**src/rtl/core_halt_scorer.sv**
```systemverilog
// rtl/core_halt_scorer.sv - halts the core after a NOP run, then scores dmem against an answer key
//
// Purpose:
//   Watches the fetched instruction stream for NOP_LIMIT consecutive NOPs
//   (program end). It then halts the core and compares data memory with the
//   answer-key memory, one word per cycle over NUM_WORDS words from byte
//   address 0. The result is reported as a match score and the first
//   mismatch address.
//
// Optional feature:
//   SCORER_MISS_MAP_EN - adds the miss_map output. Bit i is set when word i
//   mismatched.
//
// Ports:
//   clk              in   clock, rising edge
//   rst              in   asynchronous reset, active-high
//   imem_data        in   instruction fetched this cycle
//   core_halt        out  freezes core PC/regfile/dmem writes
//   rd_addr          out  byte address driven to dmem and key memories
//   dut_rd_data      in   dmem word at rd_addr (combinational read)
//   key_rd_data      in   answer-key word at rd_addr (combinational read)
//   busy             out  scan in progress
//   done             out  scoring complete, sticky until reset
//   score            out  number of matching words
//   first_miss_valid out  at least one mismatch seen
//   first_miss_addr  out  byte address of the first mismatch
//   miss_map         out  per-word mismatch flags (SCORER_MISS_MAP_EN only)

module core_halt_scorer #(
    parameter int                    WORD_WIDTH = 32,
    parameter int                    ADDR_WIDTH = 32,
    parameter int                    NUM_WORDS  = 32,
    parameter int                    NOP_LIMIT  = 10,
    parameter logic [WORD_WIDTH-1:0] NOP_INSTR  = 32'h0000_0013
) (
    input  logic                             clk,
    input  logic                             rst,
    input  logic [WORD_WIDTH-1:0]            imem_data,
    output logic                             core_halt,
    output logic [ADDR_WIDTH-1:0]            rd_addr,
    input  logic [WORD_WIDTH-1:0]            dut_rd_data,
    input  logic [WORD_WIDTH-1:0]            key_rd_data,
    output logic                             busy,
    output logic                             done,
    output logic [$clog2(NUM_WORDS+1)-1:0]   score,
    output logic                             first_miss_valid,
    output logic [ADDR_WIDTH-1:0]            first_miss_addr
`ifdef SCORER_MISS_MAP_EN
    ,
    output logic [NUM_WORDS-1:0]             miss_map
`endif
);

    localparam int SCORE_W = $clog2(NUM_WORDS + 1);
    localparam int NOP_W   = $clog2(NOP_LIMIT + 1);
    localparam int IDX_W   = (NUM_WORDS > 1) ? $clog2(NUM_WORDS) : 1;

    typedef enum logic [1:0] {
        ST_RUN  = 2'd0,
        ST_SCAN = 2'd1,
        ST_DONE = 2'd2
    } state_t;

    state_t                r_state,     w_state;
    logic [NOP_W-1:0]      r_nop_cnt,   w_nop_cnt;
    logic                  r_core_halt, w_core_halt;
    logic [ADDR_WIDTH-1:0] r_rd_addr,   w_rd_addr;
    logic                  r_busy,      w_busy;
    logic                  r_done,      w_done;
    logic [SCORE_W-1:0]    r_score,     w_score;
    logic                  r_fmv,       w_fmv;
    logic [ADDR_WIDTH-1:0] r_fma,       w_fma;
    // Word index kept separately from rd_addr so the end-of-scan test does
    // not depend on the address arithmetic.
    logic [IDX_W-1:0]      r_idx,       w_idx;
`ifdef SCORER_MISS_MAP_EN
    logic [NUM_WORDS-1:0]  r_miss_map,  w_miss_map;
`endif

    logic w_is_nop;
    logic w_match;

    assign w_is_nop = (imem_data == NOP_INSTR);
    assign w_match  = (dut_rd_data == key_rd_data);

    always_ff @(posedge clk or posedge rst) begin
        if (rst) begin
            r_state     <= ST_RUN;
            r_nop_cnt   <= '0;
            r_core_halt <= 1'b0;
            r_rd_addr   <= '0;
            r_busy      <= 1'b0;
            r_done      <= 1'b0;
            r_score     <= '0;
            r_fmv       <= 1'b0;
            r_fma       <= '0;
            r_idx       <= '0;
`ifdef SCORER_MISS_MAP_EN
            r_miss_map  <= '0;
`endif
        end else begin
            r_state     <= w_state;
            r_nop_cnt   <= w_nop_cnt;
            r_core_halt <= w_core_halt;
            r_rd_addr   <= w_rd_addr;
            r_busy      <= w_busy;
            r_done      <= w_done;
            r_score     <= w_score;
            r_fmv       <= w_fmv;
            r_fma       <= w_fma;
            r_idx       <= w_idx;
`ifdef SCORER_MISS_MAP_EN
            r_miss_map  <= w_miss_map;
`endif
        end
    end

    always_comb begin
        w_state     = r_state;
        w_nop_cnt   = r_nop_cnt;
        w_core_halt = r_core_halt;
        w_rd_addr   = r_rd_addr;
        w_busy      = r_busy;
        w_done      = r_done;
        w_score     = r_score;
        w_fmv       = r_fmv;
        w_fma       = r_fma;
        w_idx       = r_idx;
`ifdef SCORER_MISS_MAP_EN
        w_miss_map  = r_miss_map;
`endif

        case (r_state)
            ST_RUN: begin
                if (w_is_nop) begin
                    // The NOP that completes the run is counted on this edge,
                    // so the halt happens on the edge that sees NOP number
                    // NOP_LIMIT.
                    if (r_nop_cnt == NOP_W'(NOP_LIMIT - 1)) begin
                        w_state     = ST_SCAN;
                        w_core_halt = 1'b1;
                        w_busy      = 1'b1;
                        w_rd_addr   = '0;
                        w_idx       = '0;
                        w_nop_cnt   = '0;
                    end else begin
                        w_nop_cnt = r_nop_cnt + NOP_W'(1);
                    end
                end else begin
                    w_nop_cnt = '0;
                end
            end

            ST_SCAN: begin
                if (w_match) begin
                    w_score = r_score + SCORE_W'(1);
                end else begin
`ifdef SCORER_MISS_MAP_EN
                    w_miss_map[r_idx] = 1'b1;
`endif
                    if (!r_fmv) begin
                        w_fmv = 1'b1;
                        w_fma = r_rd_addr;
                    end
                end
                // rd_addr holds on the last word so it never runs past the
                // compared region.
                if (r_idx == IDX_W'(NUM_WORDS - 1)) begin
                    w_state = ST_DONE;
                    w_busy  = 1'b0;
                    w_done  = 1'b1;
                end else begin
                    w_rd_addr = r_rd_addr + ADDR_WIDTH'(4);
                    w_idx     = r_idx + IDX_W'(1);
                end
            end

            ST_DONE: begin
                // Terminal until reset; every output holds.
            end

            default: begin
                w_state = ST_RUN;
            end
        endcase
    end

    assign core_halt        = r_core_halt;
    assign rd_addr          = r_rd_addr;
    assign busy             = r_busy;
    assign done             = r_done;
    assign score            = r_score;
    assign first_miss_valid = r_fmv;
    assign first_miss_addr  = r_fma;
`ifdef SCORER_MISS_MAP_EN
    assign miss_map         = r_miss_map;
`endif

endmodule

```
**config.mk**
```make
export PLATFORM = ihp-sg13g2
export DESIGN_NAME = core_halt_scorer
export DESIGN_NICKNAME = d
export VERILOG_FILES = /design/src/rtl/core_halt_scorer.sv
export SDC_FILE = /design/constraint.sdc
export NUM_CORES = 1
export LEC_CHECK = 0
export ABC_AREA = 0
export BUFFER_PORTS_ARGS = -buffer_cell sg13g2_buf_4
export CORE_UTILIZATION = 56
export CTS_BUF_LIST = sg13g2_buf_4
export DETAILED_ROUTE_END_ITERATION = 12
export GPL_ROUTABILITY_DRIVEN = 0
export HOLD_SLACK_MARGIN = 0.12
export PLACE_DENSITY = 0.92
export RECOVER_POWER = 100
export SLEW_MARGIN = 40
export SYNTH_ARGS = -nofsm -noshare
export SYNTH_HDL_FRONTEND = slang
export SYNTH_SLANG_ARGS = --single-unit
```
**constraint.sdc**
```tcl
create_clock -name clk -period 3.35 [get_ports clk]
set_input_delay 0.67 -clock clk [delete_from_list [all_inputs] [get_ports clk]]
set_output_delay 0.67 -clock clk [all_outputs]
set_load 0.05 [all_outputs]
```
==> results of run 1 <==
==> area by class of cell <==
type                    instances  area (um2)  area share
inverters                      19         103      0.0106
clock inverters                15        81.6     0.00839
clock buffers                  17         247      0.0254
tie cells                       4        29.0     0.00298
flip-flops and latches         81        3970       0.408
repair buffers                195        2120       0.218
multi-input cells             267        3180       0.327
==> where the power goes <==
part | total (mW) | internal, mW | switching [mW]
clock | 0.423 | 0.198 | 0.224
sequential | 1.25 | 1.25 | 0.00000000174
combinational | 0.107 | 0.0690 | 0.0382
==> cell families (layout without fill, tap and decap cells) <==
| kind of cell | count (synthesis) | after routing |
|---|---|---|
| AND/OR/NAND/NOR | 147 | 147 |
| flip-flops | 81 | 81 |
| XOR/XNOR | 60 | 60 |
| AO/OA/AOI/OAI | 21 | 21 |
| other | 1 | 4 |
| buffers and inverters | 42 | 246 |
| multiplexers | 39 | 39 |
==> stage by stage <==
step | cells | hold slack [ns] | utilization | cell area (um2) | setup WS, ns
floorplan | 394 | 0.281 | - | 7590 | 1.07
global placement | 566 | 0.277 | 0.758 | 9940 | 1.08
detailed placement | 566 | 0.282 | 0.758 | 9940 | 1.03
CTS | 598 | 0.295 | 0.783 | 10300 | 1.34
global route | 598 | 0.312 | 0.742 | 9730 | 0.624
finish | 598 | 0.287 | 0.742 | 9730 | 0.808
==> registers in the layout, indices dropped and copies added (netlist names) <==
register,count
rd_addr,30
done,1
score,6
r_state,2
r_nop_cnt,4
first_miss_addr,30
r_idx,5
busy,1
first_miss_valid,1
core_halt,1
==> per-layer routing <==
| metal | vias up | GRT usage | wire, um |
|---|---|---|---|
| Metal5 | - | 0 | 22 |
| Metal4 | 6 | 0.00119 | 551 |
| Metal3 | 94 | 0.161 | 7600 |
| Metal2 | 1578 | 0.261 | 8890 |
| Metal1 | 1802 | - | - |
==> cell usage in the layout (no fill, tap or decap) <==
cell type      netlist  final
and2_1               9      9
nor2b_1              7      7
nand3b_1             3      3
nor2_2               1      1
nor3_1               8      8
dfrbpq_1            81     81
nor4_1              11     13
xnor2_1             49     49
xor2_1              11     11
nor2_1              38     38
nand4_1             30     30
nor3_2               1      1
nand2b_1             3      3
and3_1               2      2
inv_1               19     34
o21ai_1              9      9
a21oi_1              4      5
dlygate4sd2_1        0      3
mux2_1              37     37
tielo                1      4
a21o_1               7      7
buf_4                2    111
nand3_1             15     15
nor4_2               4      2
nand2_1             11     11
and4_1               2      2
mux2_2               2      2
or2_1                2      2
buf_1               10     98
==> worst paths after layout <==
kind                                                  end                   start  cells after the start
max in group asynchronous         rd_addr[31]$_DFFE_PP0P_                     rst                      5
max                        first_miss_addr[2]$_DFFE_PP0P_         dut_rd_data[27]                      8
min in group asynchronous           core_halt$_DFFE_PP0P_                     rst                      2
min                                      done$_DFFE_PP0P_        done$_DFFE_PP0P_                      1
min reg2reg                              done$_DFFE_PP0P_        done$_DFFE_PP0P_                      1
max reg2reg                       rd_addr[30]$_DFFE_PP0P_  rd_addr[2]$_DFFE_PP0P_                      6
==> impl_metrics.toml, run 1 <==
[routing]
viasPerCell = 5.82
routed_wl_um = 17100
detail_route.wl_per_cell_um = 28.5
via_count = 3480
dr.pass1.iters = 4
drc_errors = 0
ant_nets = 0
drt_iter0_markers = 163

[power_and_ir_drop]
peakVddDrop_mv = 3.14
p_per_area_mw_per_mm2 = 183
power_mw = 1.78
p_leak_nw = 286

[timing]
setup_tns_ns = 0
setup_violations = 0
skew_ns = 0.00690
slew_violations = 0
post-route-period-util = 0.759
slew_headroom = 0.761
drv_fanout = 1
fmax_ghz = 0.393
grt_setup_unrepaired = "no"
report.final.hold_viol_count = 0
worstMarginPinSlew_ns = 0.600
final.min_clock_period_ns = 2.54

[clock_tree]
worstSkewPairLatency_ns = 0.28
postCtsHoldBufs = 0
cts.sink_count = 81
cts_setup_buffers = 0
cts_tree = "done"
cts.htree.levels = 4
cts_buffer_depth = 2
cts_root_buf = "buf_4"
numCtsBuffers = 17
ctsResizeCount = 0
path_clk_slew_ns = 0.04

[setup_path]
slowest_delay_ns = 0.53
path_cells = "dlygate4sd2_1, xnor2_1, nand4_1, nor4_1, a21oi_1, buf_1, buf_1, mux2_2"
worstPathBufferInverterCount = 3
path_delay_family = "simple AND/OR/NAND/NOR gates"
critPathLaunchType = "input port"
end_kind = "flop"
r2r_setup_slack_ns = 1.64
crit_required_ns = 3.52
cpMaxStageDelayCell = "nor4_1"
crit_path_max_fanout = 8
cp.arrival_ns = 2.71
crit_type = "in -> reg"
critPathMostFrequentCell = "buf_1"

[floorplan]
nWellTaps = 0
die_w_um = 151
num_io_pins = 172
core_area_mm2 = 0.0131
start_util = 0.577
die_height_um = 151
die_area_mm2 = 0.0229
std_cell_rows = 30

[synth]
seq_area_frac_synth = 0.525
synth_area_leaders = "dfrbpq_1 52%, xnor2_1 9.4%, mux2_1 8.9%"
syn_inst = 391
synth_comb_area_leader = "simple AND/OR/NAND/NOR gates"
synth-compound-area-share = 0.0293
synthMuxAreaShare = 0.0940
synth-simple-area-share = 0.186
avgSynthCellArea_um2 = 19.3
synth_most_common_cell = "dfrbpq_1"
syn-cell-area_mm2 = 0.00756
synth_seq_cells = 81
ys_types = 31
synth_ff_type = "dfrbpq_1"
synthXorXnorAreaFrac = 0.115
synth_commonest_cells = "81 x dfrbpq_1, 49 x xnor2_1, 38 x nor2_1"
yosys_warnings = 1
yosysTopAreaCell = "dfrbpq_1"
synth_top_area_share = 0.525

[global_routing]
grt_remaining_overflow = 0
grt_antenna_before_repair = 0
grt_pass1_vias = 3651
grt_usage = 0.103
grt_start_max_net_pins = 17
grt_pass1_wl_um = 26800

[final_layout]
antenna_cells = 0
fill_cells = 543
drive_gt1_frac = 0.196
fin_nets = 683
area_growth_pct = 28.7

[flow_run]
drv_cap = 0

[placement]
io_buffer_count = 167
hpwl_um = 13600

[status]
outcome = "finished with violations"
violations = "fanout limit"

[worst_hold_path]
hold_path_class = "reg -> reg"
Power figures use the tool's default switching activity.
==> run 2: changes to the inputs <==
--- a/config.mk
+++ b/config.mk
@@ -5,14 +5,14 @@
 export SDC_FILE = /design/constraint.sdc
 export NUM_CORES = 1
 export LEC_CHECK = 0
-export ABC_AREA = 0
+export ABC_AREA = 1
 export BUFFER_PORTS_ARGS = -buffer_cell sg13g2_buf_4
-export CORE_UTILIZATION = 56
+export CORE_UTILIZATION = 47
 export CTS_BUF_LIST = sg13g2_buf_4
 export DETAILED_ROUTE_END_ITERATION = 12
 export GPL_ROUTABILITY_DRIVEN = 0
 export HOLD_SLACK_MARGIN = 0.12
-export PLACE_DENSITY = 0.92
+export PLACE_DENSITY = 0.82
 export RECOVER_POWER = 100
 export SLEW_MARGIN = 40
 export SYNTH_ARGS = -nofsm -noshare
==> constraint.sdc (replaced) <==
create_clock -name clk -period 2.1 [get_ports clk]
set_input_delay 0.42 -clock clk [delete_from_list [all_inputs] [get_ports clk]]
set_output_delay 0.42 -clock clk [all_outputs]
set_load 0.05 [all_outputs]
==> impl_metrics.toml, run 2 <==
[synth]
synth_ff_type = "dfrbpq_1"
yosys_warnings = 1
syn_inst = 507
synth_seq_cells = 81
syn-cell-area_mm2 = 0.00757
seq_area_frac_synth = 0.524
ys_types = 29
synth_commonest_cells = "83 x inv_1, 81 x dfrbpq_1, 69 x nor2_1"
synth_most_common_cell = "inv_1"
avgSynthCellArea_um2 = 14.9
synth_top_area_share = 0.524
synth_area_leaders = "dfrbpq_1 52%, nor2_1 6.6%, nand2_1 6.4%"
yosysTopAreaCell = "dfrbpq_1"

[routing]
wl_metal2_um = 9570
viasPerCell = 5.46
via_count = 3947
dr_wl_metal3_um = 7350
dr.pass1.iters = 4
drt_iter0_markers = 198
routed_wl_um = 17300
ant_nets = 0
detail_route.wl_per_cell_um = 23.9
drc_errors = 0
dr_wl_metal4_um = 355

[floorplan]
die_height_um = 162
start_util = 0.481
core_area_mm2 = 0.0157
nWellTaps = 0
die_w_um = 162
die_area_mm2 = 0.0262
std_cell_rows = 33
num_io_pins = 172

[timing]
skew_ns = 0.00635
drv_fanout = 1
grt_setup_unrepaired = "no"
slew_violations = 0
report.final.hold_viol_count = 0
setup_slack_ns = 0.360
fmax_ghz = 0.575
setup_violations = 0
whs_ns = 0.281
worstMarginPinSlew_ns = 0.324
setup_tns_ns = 0
slew_headroom = 0.871
final.min_clock_period_ns = 1.74
post-route-period-util = 0.828

[clock_tree]
cts_tree = "done"
cts.sink_count = 81
numCtsBuffers = 17
cts_setup_buffers = 0
path_clk_slew_ns = 0.05
postCtsHoldBufs = 0
cts_buffer_depth = 2
worstSkewPairLatency_ns = 0.28
cts_root_buf = "buf_4"
ctsResizeCount = 0
cts.htree.levels = 4

[status]
violations = "fanout limit"
outcome = "finished with violations"

[final_layout]
mostFrequentLayoutCells = "111 x buf_4, 100 x buf_1, 98 x inv_1, 81 x dfrbpq_1, 73 x nor2_1"
final_core_util = 0.628
design_area_mm2 = 0.00988
layout_commonest_cell = "buf_4"
fin_nets = 808
antenna_cells = 0
area_growth_pct = 30.6
drive_gt1_frac = 0.165

[global_routing]
grt_pass1_wl_um = 27600
grt_usage = 0.0908
grt_start_max_net_pins = 17
grt_remaining_overflow = 0
grtUsagemetal4 = 0.000519
use_metal2 = 0.238
grt-busiest-layer = "Metal2"
grt_pass1_vias = 4141
grt_antenna_before_repair = 0
use_metal3 = 0.137

[placement]
placed_area_mm2 = 0.0101
hpwl_um = 14900
io_buffer_count = 167
place_ws_ns = 0.276

[setup_path]
cp.arrival_ns = 1.90
crit_type = "in -> reg"
end_kind = "flop"
crit_path_max_fanout = 8
critPathLaunchType = "input port"
crit_required_ns = 2.26

[power_and_ir_drop]
peakVddDrop_mv = 4.38
p_leak_nw = 423
p_per_area_mw_per_mm2 = 286

[flow_run]
drv_cap = 0

[worst_hold_path]
hold_path_class = "reg -> reg"
-- run 2: changes by cell type after synthesis, sizes merged, moves of 11 or more --
cell / previous run / this run
a21oi: 5 / 36
nand4: 30 / 10
nor3: 9 / 26
mux2: 39 / 0
o21ai: 9 / 24
inv: 19 / 83
nor2: 39 / 74
xnor2: 49 / 9
nand2: 11 / 71
a22oi: 0 / 11
-- run 2: cell families after synthesis --
kind of cell              Yosys count  synth area share
other                               1          0.000959
xor gates and xnor gates           27            0.0518
and+or+nand+nor                   224             0.250
AOI/OAI and AO/OA                  75            0.0947
buffers and inverters              99            0.0784
DFF                                81             0.524
-- run 2: final timing paths --
path,startpoint,end,slack [ns],cells after the start
worst min register to register,score[5]$_DFFE_PP0P_,score[5]$_DFFE_PP0P_,0.28,1
worst min-delay path,score[5]$_DFFE_PP0P_,score[5]$_DFFE_PP0P_,0.28,1
worst max register to register,rd_addr[2]$_DFFE_PP0P_,rd_addr[25]$_DFFE_PP0P_,0.44,10
worst max-delay path,imem_data[18],rd_addr[29]$_DFFE_PP0P_,0.36,14
min in group asynchronous,rst,busy$_DFFE_PP0P_,0.60,2
max in group asynchronous,rst,rd_addr[14]$_DFFE_PP0P_,0.98,4
-- run 2: where the power goes --
part	internal [mW]	switching (mW)
combinational	0.111	0.0720
clock	0.316	0.348
sequential	1.98	0.00000000579
-- run 2: layout make-up --
class                      count  area, um2
clock buffer                  17        247
clock inverter                15       81.6
fill                         841       5860
inverter                      83        452
multi-input combinational    326       2970
sequential                    81       3970
tie                            4       29.0
timing repair buffer         197       2130
-- run 2: routing by layer --
| metal | share of wire | up-vias |
|---|---|---|
| Metal5 | 0 | - |
| Metal4 | 0.021 | 0 |
| Metal3 | 0.43 | 77 |
| Metal2 | 0.55 | 1760 |
| Metal1 | - | 2110 |
-- run 2: critical path: stages --
cell,delay [ns]
dlygate4sd2_1,0.20
nor2_1,0.07
nand2_1,0.05
nor2_1,0.07
nand2_1,0.07
nor2_1,0.11
nand2_1,0.09
nand2_1,0.16
nand2_1,0.12
nor3_2,0.22
nand2_1,0.12
nor2_1,0.10
nor2_1,0.05
nor2_1,0.05
-- run 2: per-stage QoR --
stage | power, mW | instances
final | 2.83 | 723
after global routing | 2.92 | 723
after global placement | 2.18 | 691
after floorplan | 2.07 | 510
after CTS | 2.84 | 723
after detailed placement | 2.19 | 691
